`src/rtl/decoder_seq_if.sv`:
```
// rtl/decoder_seq_if.sv - select/decode bus between a driver and decoder_seq
interface decoder_seq_if #(
  parameter int SEL_W = 2
);
  logic               e;
  logic               mode;
  logic               load;
  logic [SEL_W-1:0]   a;
  logic [2**SEL_W-1:0] y;
  logic               valid;
  logic [SEL_W-1:0]   idx;
  logic               wrap;

  modport master (
    output e, mode, load, a,
    input  y, valid, idx, wrap
  );

  modport slave (
    input  e, mode, load, a,
    output y, valid, idx, wrap
  );
endinterface

```
`src/rtl/decoder_seq.sv`:
```
// rtl/decoder_seq.sv - registered one-hot decoder with scan sequencer compiled in by DECODER_SEQ_SCAN_EN
module decoder_seq #(
  parameter int SEL_W = 2,
  parameter int DWELL = 4
) (
  input logic          clk,
  input logic          rst_n,
  decoder_seq_if.slave bus
);
  localparam int N = 2 ** SEL_W;

`ifdef DECODER_SEQ_SCAN_EN
  typedef enum logic [1:0] {IDLE = 2'd0, DIRECT = 2'd1, SCAN = 2'd2} state_t;
  localparam logic [7:0]       DWELL_LAST = 8'(DWELL - 1);
  localparam logic [SEL_W-1:0] IDX_LAST   = SEL_W'(N - 1);
  logic [7:0] cnt_q, cnt_d;
`else
  typedef enum logic [1:0] {IDLE = 2'd0, DIRECT = 2'd1} state_t;
`endif

  state_t           state_q, state_d;
  logic [N-1:0]     y_q, y_d;
  logic             valid_q, valid_d;
  logic [SEL_W-1:0] idx_q, idx_d;
  logic             wrap_q, wrap_d;

  // Next state and next outputs; y is always derived from the next index so it stays one-hot or zero.
  always_comb begin
    state_d = state_q;
    idx_d   = idx_q;
    valid_d = valid_q;
    wrap_d  = 1'b0;
`ifdef DECODER_SEQ_SCAN_EN
    cnt_d   = cnt_q;
`endif
    if (!bus.e) begin
      state_d = IDLE;
      valid_d = 1'b0;
`ifdef DECODER_SEQ_SCAN_EN
      cnt_d   = '0;
`endif
    end else begin
      case (state_q)
        IDLE: begin
`ifdef DECODER_SEQ_SCAN_EN
          if (bus.mode) begin
            state_d = SCAN;
            idx_d   = bus.a;
            valid_d = 1'b1;
            cnt_d   = '0;
          end else
`endif
          if (bus.load) begin
            state_d = DIRECT;
            idx_d   = bus.a;
            valid_d = 1'b1;
          end
        end
        DIRECT: begin
`ifdef DECODER_SEQ_SCAN_EN
          if (bus.mode) begin
            state_d = SCAN;
            cnt_d   = '0;
          end else
`endif
          if (bus.load) begin
            idx_d = bus.a;
          end
        end
`ifdef DECODER_SEQ_SCAN_EN
        SCAN: begin
          if (!bus.mode) begin
            state_d = DIRECT;
          end else if (cnt_q == DWELL_LAST) begin
            idx_d  = idx_q + 1'b1;
            cnt_d  = '0;
            wrap_d = (idx_q == IDX_LAST);
          end else begin
            cnt_d = cnt_q + 8'd1;
          end
        end
`endif
        default: begin
          state_d = IDLE;
          valid_d = 1'b0;
        end
      endcase
    end
    y_d = '0;
    if (valid_d) begin
      y_d[idx_d] = 1'b1;
    end
  end

  // State and output registers, cleared asynchronously.
  always_ff @(posedge clk or negedge rst_n) begin
    if (!rst_n) begin
      state_q <= IDLE;
      y_q     <= '0;
      valid_q <= 1'b0;
      idx_q   <= '0;
      wrap_q  <= 1'b0;
`ifdef DECODER_SEQ_SCAN_EN
      cnt_q   <= '0;
`endif
    end else begin
      state_q <= state_d;
      y_q     <= y_d;
      valid_q <= valid_d;
      idx_q   <= idx_d;
      wrap_q  <= wrap_d;
`ifdef DECODER_SEQ_SCAN_EN
      cnt_q   <= cnt_d;
`endif
    end
  end

  assign bus.y     = y_q;
  assign bus.valid = valid_q;
  assign bus.idx   = idx_q;
  assign bus.wrap  = wrap_q;
endmodule

```
`src/flat_wrapper.sv`:
```
// flat-port wrapper written by rule: the top's interface ports become plain ports
module decoder_seq_flat 
#(
  parameter int SEL_W = 2,
  parameter int DWELL = 4
)
  (clk, rst_n, bus_e, bus_mode, bus_load, bus_a, bus_y, bus_valid, bus_idx, bus_wrap);
  decoder_seq_if #(.SEL_W(SEL_W)) bus_i ();
  input logic clk;
  input logic rst_n;
  input wire logic [$bits(bus_i.e)-1:0] bus_e;
  input wire logic [$bits(bus_i.mode)-1:0] bus_mode;
  input wire logic [$bits(bus_i.load)-1:0] bus_load;
  input wire logic [$bits(bus_i.a)-1:0] bus_a;
  output wire logic [$bits(bus_i.y)-1:0] bus_y;
  output wire logic [$bits(bus_i.valid)-1:0] bus_valid;
  output wire logic [$bits(bus_i.idx)-1:0] bus_idx;
  output wire logic [$bits(bus_i.wrap)-1:0] bus_wrap;
  assign bus_i.e = bus_e;
  assign bus_i.mode = bus_mode;
  assign bus_i.load = bus_load;
  assign bus_i.a = bus_a;
  assign bus_y = bus_i.y;
  assign bus_valid = bus_i.valid;
  assign bus_idx = bus_i.idx;
  assign bus_wrap = bus_i.wrap;
  decoder_seq #(.SEL_W(SEL_W), .DWELL(DWELL)) u_core (.clk(clk), .rst_n(rst_n), .bus(bus_i));
endmodule
```
`config.mk`:
```
export PLATFORM = asap7
export DESIGN_NAME = decoder_seq_flat
export DESIGN_NICKNAME = d
export VERILOG_FILES = /design/src/rtl/decoder_seq_if.sv /design/src/rtl/decoder_seq.sv /design/src/flat_wrapper.sv
export SDC_FILE = /design/constraint.sdc
export NUM_CORES = 1
export LEC_CHECK = 0
export BUFFER_PORTS_ARGS = -buffer_cell BUFx4_ASAP7_75t_R
export CAP_MARGIN = 10
export CORE_MARGIN = 2.5
export CORE_UTILIZATION = 35
export CORNER = TC
export DETAILED_ROUTE_END_ITERATION = 8
export HOLD_SLACK_MARGIN = 3.0
export PLACE_DENSITY = 0.67
export RECOVER_POWER = 25
export SETUP_SLACK_MARGIN = 5.0
export SLEW_MARGIN = 20
export SYNTH_ARGS = -nofsm -noshare
export SYNTH_HDL_FRONTEND = slang
export SYNTH_SLANG_ARGS = --single-unit
export TNS_END_PERCENT = 50
```
`constraint.sdc`:
```
# times in ps, capacitances in fF
create_clock -name clk -period 240 [get_ports clk]
set_input_delay 36 -clock clk [delete_from_list [all_inputs] [get_ports clk]]
set_output_delay 36 -clock clk [all_outputs]
set_load 0.5 [all_outputs]
```
==> qor.txt, run 1 <==
Root Buffer Master: BUFx2
Crit path max-delay family: flip-flops
Power Density: 9430 nW/µm²
Leading post-synthesis cells by instance count: INVx1, DFFASRHQNx1, OA21x2, AND3x1, NAND2x1
WP depth: 2
Final setup violation count: 0
Leak: 5.69 nW
Slew margin rel.: 0.876
Setup Buffers After CTS: 0
Share of cells above drive strength 1: 0.413
Critical Path RT: 204 ps
Nets: 72
Worst-margin pin slew: 39.6 ps
Wire per inst: 1.15 µm
Synth area leaders: DFFASRHQNx1, OA21x2, INVx1, AND3x1, NAND2x1
Sequential fraction of the synthesis area: 0.521
Core area: 15.1 µm²
Area Growth Syn to Fin: 41.6%
Ys Warns: 1
PortBufs: 12
R2R setup slack: 73 ps
Slowest CP cell: DFFASRHQNx1
Iter 0 DRT Violations: 18
Critical Path Source Type: flip-flop
Via count: 401
Die X: 9.08 µm
CP arrival: 147 ps
Asr flop ratio synth: 1.00
Setup_tns: 0 ps
RSZ-0062 raised after global routing: no
Max Fclk: 5470 MHz
Post-route ant nets: 0
Minimum clock period after layout: 183 ps
Tot GR Track Use: 0.0170
Full die area: 82.4 µm²
Syn avg cell area: 0.139 µm²
DR pass1 iterations: 2
Rows: 14
Clock buffer depth: 2
IO Count: 15
DRC errors left: 0
Inserted Clock Buffers: 3
Maximum vdd drop: 1.81 mV
Dominant cell type by area after synthesis: DFFASRHQNx1
Worst Path Buf+Inv: 2
Crit path cell chain: INVx1 -> BUFx4
Largest net degree at the start of global routing: 9
Final period utilization: 0.761
FF-to-FF path depth: 3
# fillers: 90
Worst Setup EP: bus_idx[1]
CTS tree: built
Chip Height: 9.08 µm
Cell variety after synth: 15
Status: completed
GRT overflow: 0
Critical path type: flip-flop to primary output
Vias in the first global route: 372
Number of synthesized register bits: 8
Syn Inst Count: 42
Yosys top cell area share: 0.521
Hpwl dp: 92.2 µm
Worst R2R Start: u_core.bus.idx[0]
Fin. Hold Viols: 0
Max cap viols: 0
Critical Path Max Stage Delay: 61 ps
Initial Util: 0.385
GPL Wtd Cong: 0.485
Hold Crit Class: input pin to asynchronous set/reset pin
Clk Latency, worst-skew pair: 37 ps
Source of the critical timing path: u_core.bus.idx[1]
CTS Sinks: 8
Critical path capture point type: primary output
Cell Area, Synth: 5.82 µm²
CTS H-tree depth: 1
Post-DR vias/cell: 4.41
N_diodes: 0
Post-DP Area: 7.95 µm²
Top_reg_cell synth: DFFASRHQNx1
Clk pin slew, worst setup/hold paths: 15 ps
Final design instance area without fill: 8.24 µm²
Routed wire length: 105 µm
Clk_skew: 2.04 ps
Final max-slew violation count: 0
First-pass GRT wire length: 167 µm
Cell with the most instances after synthesis: INVx1
Crit path max fanout: 3
Capturing point of the worst reg2reg path: u_core.bus.y[0]
[routing by layer]
layer / vias up / wire, µm / global-route usage
M7: - / 0 / 0
M6: 0 / 0 / 0
M5: 0 / 5 / 0.00929
M4: 7 / 17 / 0.0184
M3: 21 / 44 / 0.0266
M2: 211 / 38 / 0.0312
M1: 162 / - / -
[stage by stage]
stage	power, mW	std cells	hold WS, ps	utilization	setup slack (ps)
4_1_cts	0.0780	91	11.6	0.545	57.2
6_report	0.0777	91	11.1	0.545	57.3
2_1_floorplan	0.0451	49	14.8	-	81.9
5_1_grt	0.0808	91	10.1	0.545	50.5
3_5_place_dp	0.0529	87	38.0	0.526	77.3
3_3_place_gp	0.0528	87	38.0	0.526	77.3
[timing repair]
action,4_1_cts,5_1_grt
hold buffers,1,0
gates resized for setup,0,0
endpoints found under the hold margin,8,0
setup endpoints to repair,0,0
[layout make-up]
class	count	area, µm²	area share
Sequential cell	8	3.03	0.368
Clock buffer	3	0.219	0.0265
Tie cell	9	0.394	0.0478
Multi-Input combinational cell	20	2.03	0.246
Timing Repair Buffer	13	1.30	0.158
Inverter	10	0.452	0.0549
Tap cell	28	0.816	0.0991
[power breakdown]
group,leakage [nW],internal (mW),switching [mW]
registers,1.27,0.0305,0.00186
logic,4.22,0.0114,0.00856
clock network,0.205,0.0128,0.0126
[how the worst min path moves through the flow]
stage,from,endpoint,cells after the start
2_1_floorplan,rst_n,u_core.bus.idx[0],0
3_3_place_gp,rst_n,u_core.bus.idx[0],1
3_5_place_dp,rst_n,u_core.bus.idx[0],1
4_1_cts,rst_n,u_core.bus.idx[0],2
5_1_grt,rst_n,u_core.bus.idx[0],2
6_report,rst_n,u_core.bus.idx[0],2
[state kept, by name, summed over array words and instances (netlist names)]
register / flops
u_core.bus.valid: 1
u_core.bus.idx: 2
u_core.bus.y: 4
u_core.state_q: 1
[cells by family (layout without fill, tap and decap cells)]
kind of cell           Yosys count  count (layout)  share of synthesized area
buffers and inverters           12              26                      0.115
and+or+nand+nor                  9               9                      0.150
other                            2               9                     0.0150
AOI/OAI and AO/OA               11              11                      0.198
DFF                              8               8                      0.521
[cell usage in the layout, fill, tap and decap left out]
master       instances
TIEHIx1              8
INVx2                1
AND2x2               1
BUFx2                4
OR2x6                1
AOI21x1              2
OA21x2               5
OA211x2              2
DFFASRHQNx1          8
INVx1                9
AND3x1               4
NAND2x1              3
AO21x1               2
BUFx4               12
TIELOx1              1
No activity file was read; power rests on OpenSTA's default activity.
==> inputs of run 2 (changes only) <==
==> constraint.sdc (replaced) <==
# times in ps, capacitances in fF
create_clock -name clk -period 180 [get_ports clk]
set_input_delay 27 -clock clk [delete_from_list [all_inputs] [get_ports clk]]
set_output_delay 27 -clock clk [all_outputs]
set_load 0.5 [all_outputs]
==> qor.txt, run 2 (synthesis gave the netlist of run 1 again) <==
Status: completed (unchanged)
Die X: 9.08 µm (unchanged)
CTS tree: built (unchanged)
Crit path max fanout: 3 (unchanged)
Post-DP Area: 7.95 µm² (unchanged)
Maximum vdd drop: 2.79 mV (was 1.81 mV)
Sequential Power Share: 0.407 (was 0.416)
Rows: 14 (unchanged)
P_int: 0.0745 mW (was 0.0546 mW)
Final design instance area without fill: 8.50 µm² (was 8.24 µm²)
Critical path capture point type: primary output (unchanged)
Source of the critical timing path: u_core.bus.idx[1] (unchanged)
Worst R2R Start: u_core.bus.idx[0] (unchanged)
Max Fclk: 5880 MHz
Full die area: 82.4 µm² (unchanged)
CP arrival: 143 ps (was 147 ps)
Commonest non-fill, non-tap cells in the layout: BUFx4, INVx1, DFFASRHQNx1, TIEHIx1, BUFx2 (was BUFx4, INVx1, DFFASRHQNx1, TIEHIx1, OA21x2)
Post-DR vias/cell: 4.31 (was 4.41)
Tot GR Track Use: 0.0190 (was 0.0170)
Final max-slew violation count: 0 (unchanged)
Leak: 5.98 nW (was 5.69 nW)
Clk pin slew, worst setup/hold paths: 15 ps (about the same)
Crit path cell chain: INVx2 -> BUFx4 (was INVx1 -> BUFx4)
Nets: 75 (was 72)
Root Buffer Master: BUFx2 (unchanged)
CTS H-tree depth: 1 (unchanged)
Iter 0 DRT Violations: 23 (was 18)
Area Growth Syn to Fin: 46.1% (was 41.6%)
Comb power frac: 0.273 (was 0.257)
GPL Wtd Cong: 0.485 (about the same)
GRT overflow: 0 (unchanged)
Hpwl dp: 96.9 µm (was 92.2 µm)
Commonest non-fill, non-tap cell in the layout: BUFx4 (unchanged)
Clk Latency, worst-skew pair: 37 ps (about the same)
Critical Path Max Stage Delay: 65 ps (was 61 ps)
# fillers: 90 (unchanged)
CTS Sinks: 8 (unchanged)
Share of cells above drive strength 1: 0.455 (was 0.413)
Power Density: 12500 nW/µm² (was 9430 nW/µm²)
FF-to-FF path depth: 3 (unchanged)
Final period utilization: 0.945
Critical Path Source Type: flip-flop (unchanged)
PortBufs: 12 (unchanged)
Max cap viols: 0 (unchanged)
RSZ-0062 raised after global routing: yes (was no)
Slowest CP cell: DFFASRHQNx1 (unchanged)
First-pass GRT wire length: 182 µm (was 167 µm)
Crit path max-delay family: flip-flops (unchanged)
N_diodes: 0 (unchanged)
Via count: 405 (was 401)
Final setup violation count: 0 (unchanged)
Critical path type: flip-flop to primary output (unchanged)
Largest net degree at the start of global routing: 9 (unchanged)
Wire per inst: 1.20 µm (was 1.15 µm)
Chip Height: 9.08 µm (unchanged)
DR pass1 iterations: 3 (was 2)
Inserted Clock Buffers: 3 (unchanged)
Core area: 15.1 µm² (unchanged)
Max reg flops: 4 (unchanged)
Minimum clock period after layout: 170 ps
Clk_skew: 2.24 ps (was 2.04 ps)
Clock buffer depth: 2 (unchanged)
Setup_tns: 0 ps (unchanged)
Fin. Hold Viols: 0 (unchanged)
Vias in the first global route: 411 (was 372)
Slew margin rel.: 0.878 (was 0.876)
Worst-margin pin slew: 39.1 ps (was 39.6 ps)
Critical Path RT: 153 ps (was 204 ps)
Sw Ratio: 0.298 (was 0.297)
IO Count: 15 (unchanged)
Hold Crit Class: input pin to asynchronous set/reset pin (unchanged)
Post-route ant nets: 0 (unchanged)
Routed wire length: 113 µm (was 105 µm)
Clk pwr share: 0.320 (was 0.327)
Worst Path Buf+Inv: 2 (unchanged)
DRC errors left: 0 (unchanged)
Switch Pwr: 0.0315 mW (was 0.0231 mW)
WP depth: 2 (unchanged)
Initial Util: 0.385 (unchanged)
run 2: final timing paths:
| check | end | slack (ps) |
|---|---|---|
| setup / recovery | bus_idx[1] | 10 |
| hold / removal | u_core.state_q[0] | 16 |
| setup reg to reg | u_core.bus.y[0] | 18 |
| hold reg to reg | u_core.state_q[0] | 62 |
| max in group asynchronous | u_core.bus.y[2] | 124 |
| min in group clk | u_core.bus.idx[0] | 21 |
run 2: cell type report:
| class | count | area, µm² | area share |
|---|---|---|---|
| clock buffer | 3 | 0.219 | 0.0257 |
| inverter | 10 | 0.467 | 0.0549 |
| multi-input combinational | 20 | 2.03 | 0.238 |
| sequential | 8 | 3.03 | 0.357 |
| tap | 28 | 0.816 | 0.0961 |
| tie | 9 | 0.394 | 0.0463 |
| timing repair buffer | 16 | 1.55 | 0.182 |
run 2: through the flow:
step	setup WS, ps	util	std cells	power [mW]	hold WS, ps
4_1_cts	6.12	0.561	94	0.106	16.0
6_report	9.95	0.563	94	0.106	16.5
3_5_place_dp	16.6	0.526	87	0.0707	29.1
2_1_floorplan	21.9	-	49	0.0601	5.84
3_3_place_gp	17.3	0.526	87	0.0704	29.0
5_1_grt	2.24	0.563	94	0.112	14.6
run 2: power groups by stage:
stage          Sequential, mW  Clock [mW]  Combinational (mW)
5_1_grt                0.0434      0.0375              0.0309
3_5_place_dp           0.0440           0              0.0267
4_1_cts                0.0430      0.0343              0.0292
2_1_floorplan          0.0437           0              0.0164
6_report               0.0431      0.0339              0.0290
3_3_place_gp           0.0439           0              0.0265
run 2: worst register-to-register path: cells and delay by family (launching register included):
family             cells  stage delay, ps
DFF                    1              65
and+or+nand+nor        2              56
AOI/OAI and AO/OA      1              23
run 2: timing repair:
action,4_1_cts,5_1_grt
endpoints found under the setup margin,1,3
hold buffers,3,0
endpoints found under the hold margin,8,0
gates resized for setup,0,2
setup buffers,1,0
run 2: layer usage:
layer  routed length [µm]  part of all wire  GRT usage
M6                      0                 0          0
M5                      9             0.080     0.0150
M3                     46              0.41     0.0293
M7                      0                 0          0
M4                     18              0.16     0.0209
M2                     37              0.33     0.0312
==> inputs of run 3 (changes only) <==
--- a/config.mk
+++ b/config.mk
@@ -5,14 +5,15 @@
 export SDC_FILE = /design/constraint.sdc
 export NUM_CORES = 1
 export LEC_CHECK = 0
+export ABC_AREA = 1
 export BUFFER_PORTS_ARGS = -buffer_cell BUFx4_ASAP7_75t_R
 export CAP_MARGIN = 10
-export CORE_MARGIN = 2.5
-export CORE_UTILIZATION = 35
+export CORE_AREA = 2.5 2.5 6.6 6.8
 export CORNER = TC
 export DETAILED_ROUTE_END_ITERATION = 8
+export DIE_AREA = 0 0 9.1 9.3
 export HOLD_SLACK_MARGIN = 3.0
-export PLACE_DENSITY = 0.67
+export PLACE_DENSITY = 0.66
 export RECOVER_POWER = 25
 export SETUP_SLACK_MARGIN = 5.0
 export SLEW_MARGIN = 20
==> qor.txt, run 3 <==
Max reg flops: 4 (unchanged)
CTS tree: built (unchanged)
Crit path cell chain: INVx1 -> BUFx4 (was INVx2 -> BUFx4)
Leading post-synthesis cells by instance count: DFFASRHQNx1, INVx1, NOR2x1, AOI21x1, OAI21x1 (was INVx1, DFFASRHQNx1, OA21x2, AND3x1, NAND2x1)
RSZ-0062 raised after global routing: yes (unchanged)
Hold Crit Class: input pin to asynchronous set/reset pin (unchanged)
PortBufs: 12 (unchanged)
Hold Slack: 16.1 ps (was 16.5 ps)
Comb power frac: 0.281 (was 0.273)
Tot GR Track Use: 0.0165 (was 0.0190)
Sequential fraction of the synthesis area: 0.546 (was 0.521)
Largest net degree at the start of global routing: 7 (was 9)
Cell variety after synth: 12 (was 15)
Full die area: 84.6 µm² (was 82.4 µm²)
Fin. Hold Viols: 0 (unchanged)
Clk Latency, worst-skew pair: 37 ps (about the same)
N_diodes: 0 (unchanged)
Asr flop ratio synth: 1.00 (unchanged)
FF-to-FF path depth: 4 (was 3)
Critical path type: flip-flop to primary output (unchanged)
Xor and xnor area share after synthesis: 0 (unchanged)
Rows: 15 (was 14)
Status: completed (unchanged)
Nets: 73 (was 75)
Wire per inst: 1.14 µm (was 1.20 µm)
Worst R2R Start: u_core.state_q[0] (was u_core.bus.idx[0])
Die X: 9.10 µm (was 9.08 µm)
CTS H-tree depth: 1 (unchanged)
Final max-slew violation count: 0 (unchanged)
Via count: 366 (was 405)
Ys Warns: 1 (unchanged)
Critical Path Max Stage Delay: 61 ps (was 65 ps)
Iter 0 DRT Violations: 17 (was 23)
Adder-cell share of the synthesized area: 0 (unchanged)
Core area: 16.4 µm² (was 15.1 µm²)
DRC errors left: 0 (unchanged)
GPL Wtd Cong: 0.457 (was 0.485)
Max Fclk: 5890 MHz (was 5880 MHz)
Critical Path RT: 153 ps (about the same)
Power Density: 12800 nW/µm² (was 12500 nW/µm²)
Top_reg_cell synth: DFFASRHQNx1 (unchanged)
Switch Pwr: 0.0349 mW (was 0.0315 mW)
Power, Total: 0.109 mW (was 0.106 mW)
Max cap viols: 0 (unchanged)
Synth area leaders: DFFASRHQNx1, NOR2x1, AOI21x1, OAI21x1, INVx1 (was DFFASRHQNx1, OA21x2, INVx1, AND3x1, NAND2x1)
IO Count: 15 (unchanged)
Syn Inst Count: 38 (was 42)
Share of cells above drive strength 1: 0.344 (was 0.455)
Worst-margin pin slew: 42.8 ps (was 39.1 ps)
Slowest CP cell: DFFASRHQNx1 (unchanged)
# fillers: 92 (was 90)
Root Buffer Master: BUFx2 (unchanged)
Number of synthesized register bits: 8 (unchanged)
Post-synthesis simple-gate area fraction: 0.194 (was 0.150)
CTS Sinks: 8 (unchanged)
Critical Path Source Type: flip-flop (unchanged)
Largest family of logic cells by synthesized area: simple AND/OR/NAND/NOR gates (was compound AO/OA/AOI/OAI gates)
GRT overflow: 0 (unchanged)
Post_cts resized: 0 (unchanged)
Chip Height: 9.30 µm (was 9.08 µm)
Inserted Clock Buffers: 3 (unchanged)
Hpwl dp: 93.7 µm (was 96.9 µm)
Final setup violation count: 0 (unchanged)
Commonest non-fill, non-tap cells in the layout: BUFx4, INVx1, DFFASRHQNx1, TIEHIx1 (was BUFx4, INVx1, DFFASRHQNx1, TIEHIx1, BUFx2)
Crit path max fanout: 2 (was 3)
Yosys top cell area share: 0.546 (was 0.521)
Post-layout util: 0.518 (was 0.563)
Capturing point of the worst reg2reg path: u_core.bus.y[1] (was u_core.bus.y[0])
Compound-cell area share of the yosys netlist: 0.168 (was 0.198)
Area Growth Syn to Fin: 53.0% (was 46.1%)
R2R setup slack: 23 ps (was 18 ps)
Sw Ratio: 0.321 (was 0.298)
Crit path max-delay family: flip-flops (unchanged)
Cell Area, Synth: 5.56 µm² (was 5.82 µm²)
Dominant cell type by area after synthesis: DFFASRHQNx1 (unchanged)
Vias in the first global route: 370 (was 411)
Sequential Power Share: 0.406 (was 0.407)
Clk pwr share: 0.313 (was 0.320)
Critical path capture point type: primary output (unchanged)
Clk_skew: 1.86 ps (was 2.24 ps)
First-pass GRT wire length: 167 µm (was 182 µm)
Post-DR vias/cell: 3.89 (was 4.31)
DR pass1 iterations: 2 (was 3)
Syn avg cell area: 0.146 µm² (was 0.139 µm²)
Clock buffer depth: 2 (unchanged)
Initial Util: 0.339 (was 0.385)
Commonest non-fill, non-tap cell in the layout: BUFx4 (unchanged)
Leak: 5.44 nW (was 5.98 nW)
CP arrival: 143 ps (about the same)
Final period utilization: 0.944 (was 0.945)
Routed wire length: 107 µm (was 113 µm)
Worst Path Buf+Inv: 2 (unchanged)
Maximum vdd drop: 3.23 mV (was 2.79 mV)
Post-route ant nets: 0 (unchanged)
P_int: 0.0738 mW (was 0.0745 mW)
Slew margin rel.: 0.866 (was 0.878)
Setup_tns: 0 ps (unchanged)
Clk pin slew, worst setup/hold paths: 15 ps (about the same)
Minimum clock period after layout: 170 ps (about the same)
WP depth: 2 (unchanged)
## run 3: cell count changes after synthesis, sizes merged
cell,change
INV,-2
AOI21,+2
OA211,-2
AND2,-1
OA21,-5
AO21,-2
BUF,-1
OAI21,+4
AND3,-3
OR2,-1
NOR2,+7
## run 3: worst reg2reg max path, delay by kind of cell, from the launching register on
family | cells | stage delay [ps]
AOI/OAI and AO/OA | 2 | 46
DFF | 1 | 65
and+or+nand+nor | 2 | 28
## run 3: logic make-up (layout without fill, tap and decap cells)
group                  Yosys count  in the layout
AND/OR/NAND/NOR                 11             11
flip-flops                       8              8
other                            2              9
buffers and inverters            9             28
AO/OA/AOI/OAI                    8              8
## run 3: worst max path at each step
stage                           start               to  slack (ps)
finish              u_core.bus.idx[1]       bus_idx[1]          10
detailed placement  u_core.state_q[0]  u_core.bus.y[1]          19
CTS                 u_core.bus.idx[0]       bus_idx[0]           5
floorplan           u_core.state_q[0]  u_core.bus.y[0]          32
global placement    u_core.state_q[0]  u_core.bus.y[1]          24
global route        u_core.bus.idx[1]       bus_idx[1]           3
## run 3: repair_timing
action,CTS,global route
hold endpoints to repair,8,0
setup endpoints to repair,2,2
hold buffers,3,0
setup buffers,1,1
## run 3: cell type report
cell class	count	area, µm²	share of cell area
sequential	8	3.03	0.357
clock buffer	3	0.219	0.0257
tie	9	0.394	0.0463
tap	30	0.875	0.103
inverter	8	0.350	0.0412
multi-input combinational	19	2.01	0.237
timing repair buffer	17	1.62	0.190
## run 3: metal layers
metal	routed length, µm	track usage	part of all wire	vias to the layer above
M2	39	0.0326	0.36	188
M3	40	0.0225	0.37	16
M4	16	0.0144	0.15	7
M6	0	0	0	0
M7	0	0	0	-
M5	10	0.0143	0.093	0
M1	-	-	-	155
## run 3: power by group through the flow
stage | clock [mW] | sequential (mW) | combinational [mW]
2_1_floorplan | 0 | 0.0455 | 0.0140
3_3_place_gp | 0 | 0.0457 | 0.0264
3_5_place_dp | 0 | 0.0458 | 0.0266
4_1_cts | 0.0346 | 0.0447 | 0.0292
5_1_grt | 0.0363 | 0.0444 | 0.0326
6_report | 0.0340 | 0.0442 | 0.0305
## run 3: through the flow
step | cells | setup WS [ps] | area (µm²)
final | 94 | 10.1 | 8.50
after detailed placement | 86 | 19.4 | 7.89
after global routing | 94 | 3.01 | 8.50
after CTS | 93 | 4.56 | 8.41
after global placement | 86 | 23.7 | 7.89
after floorplan | 45 | 32.2 | 5.86
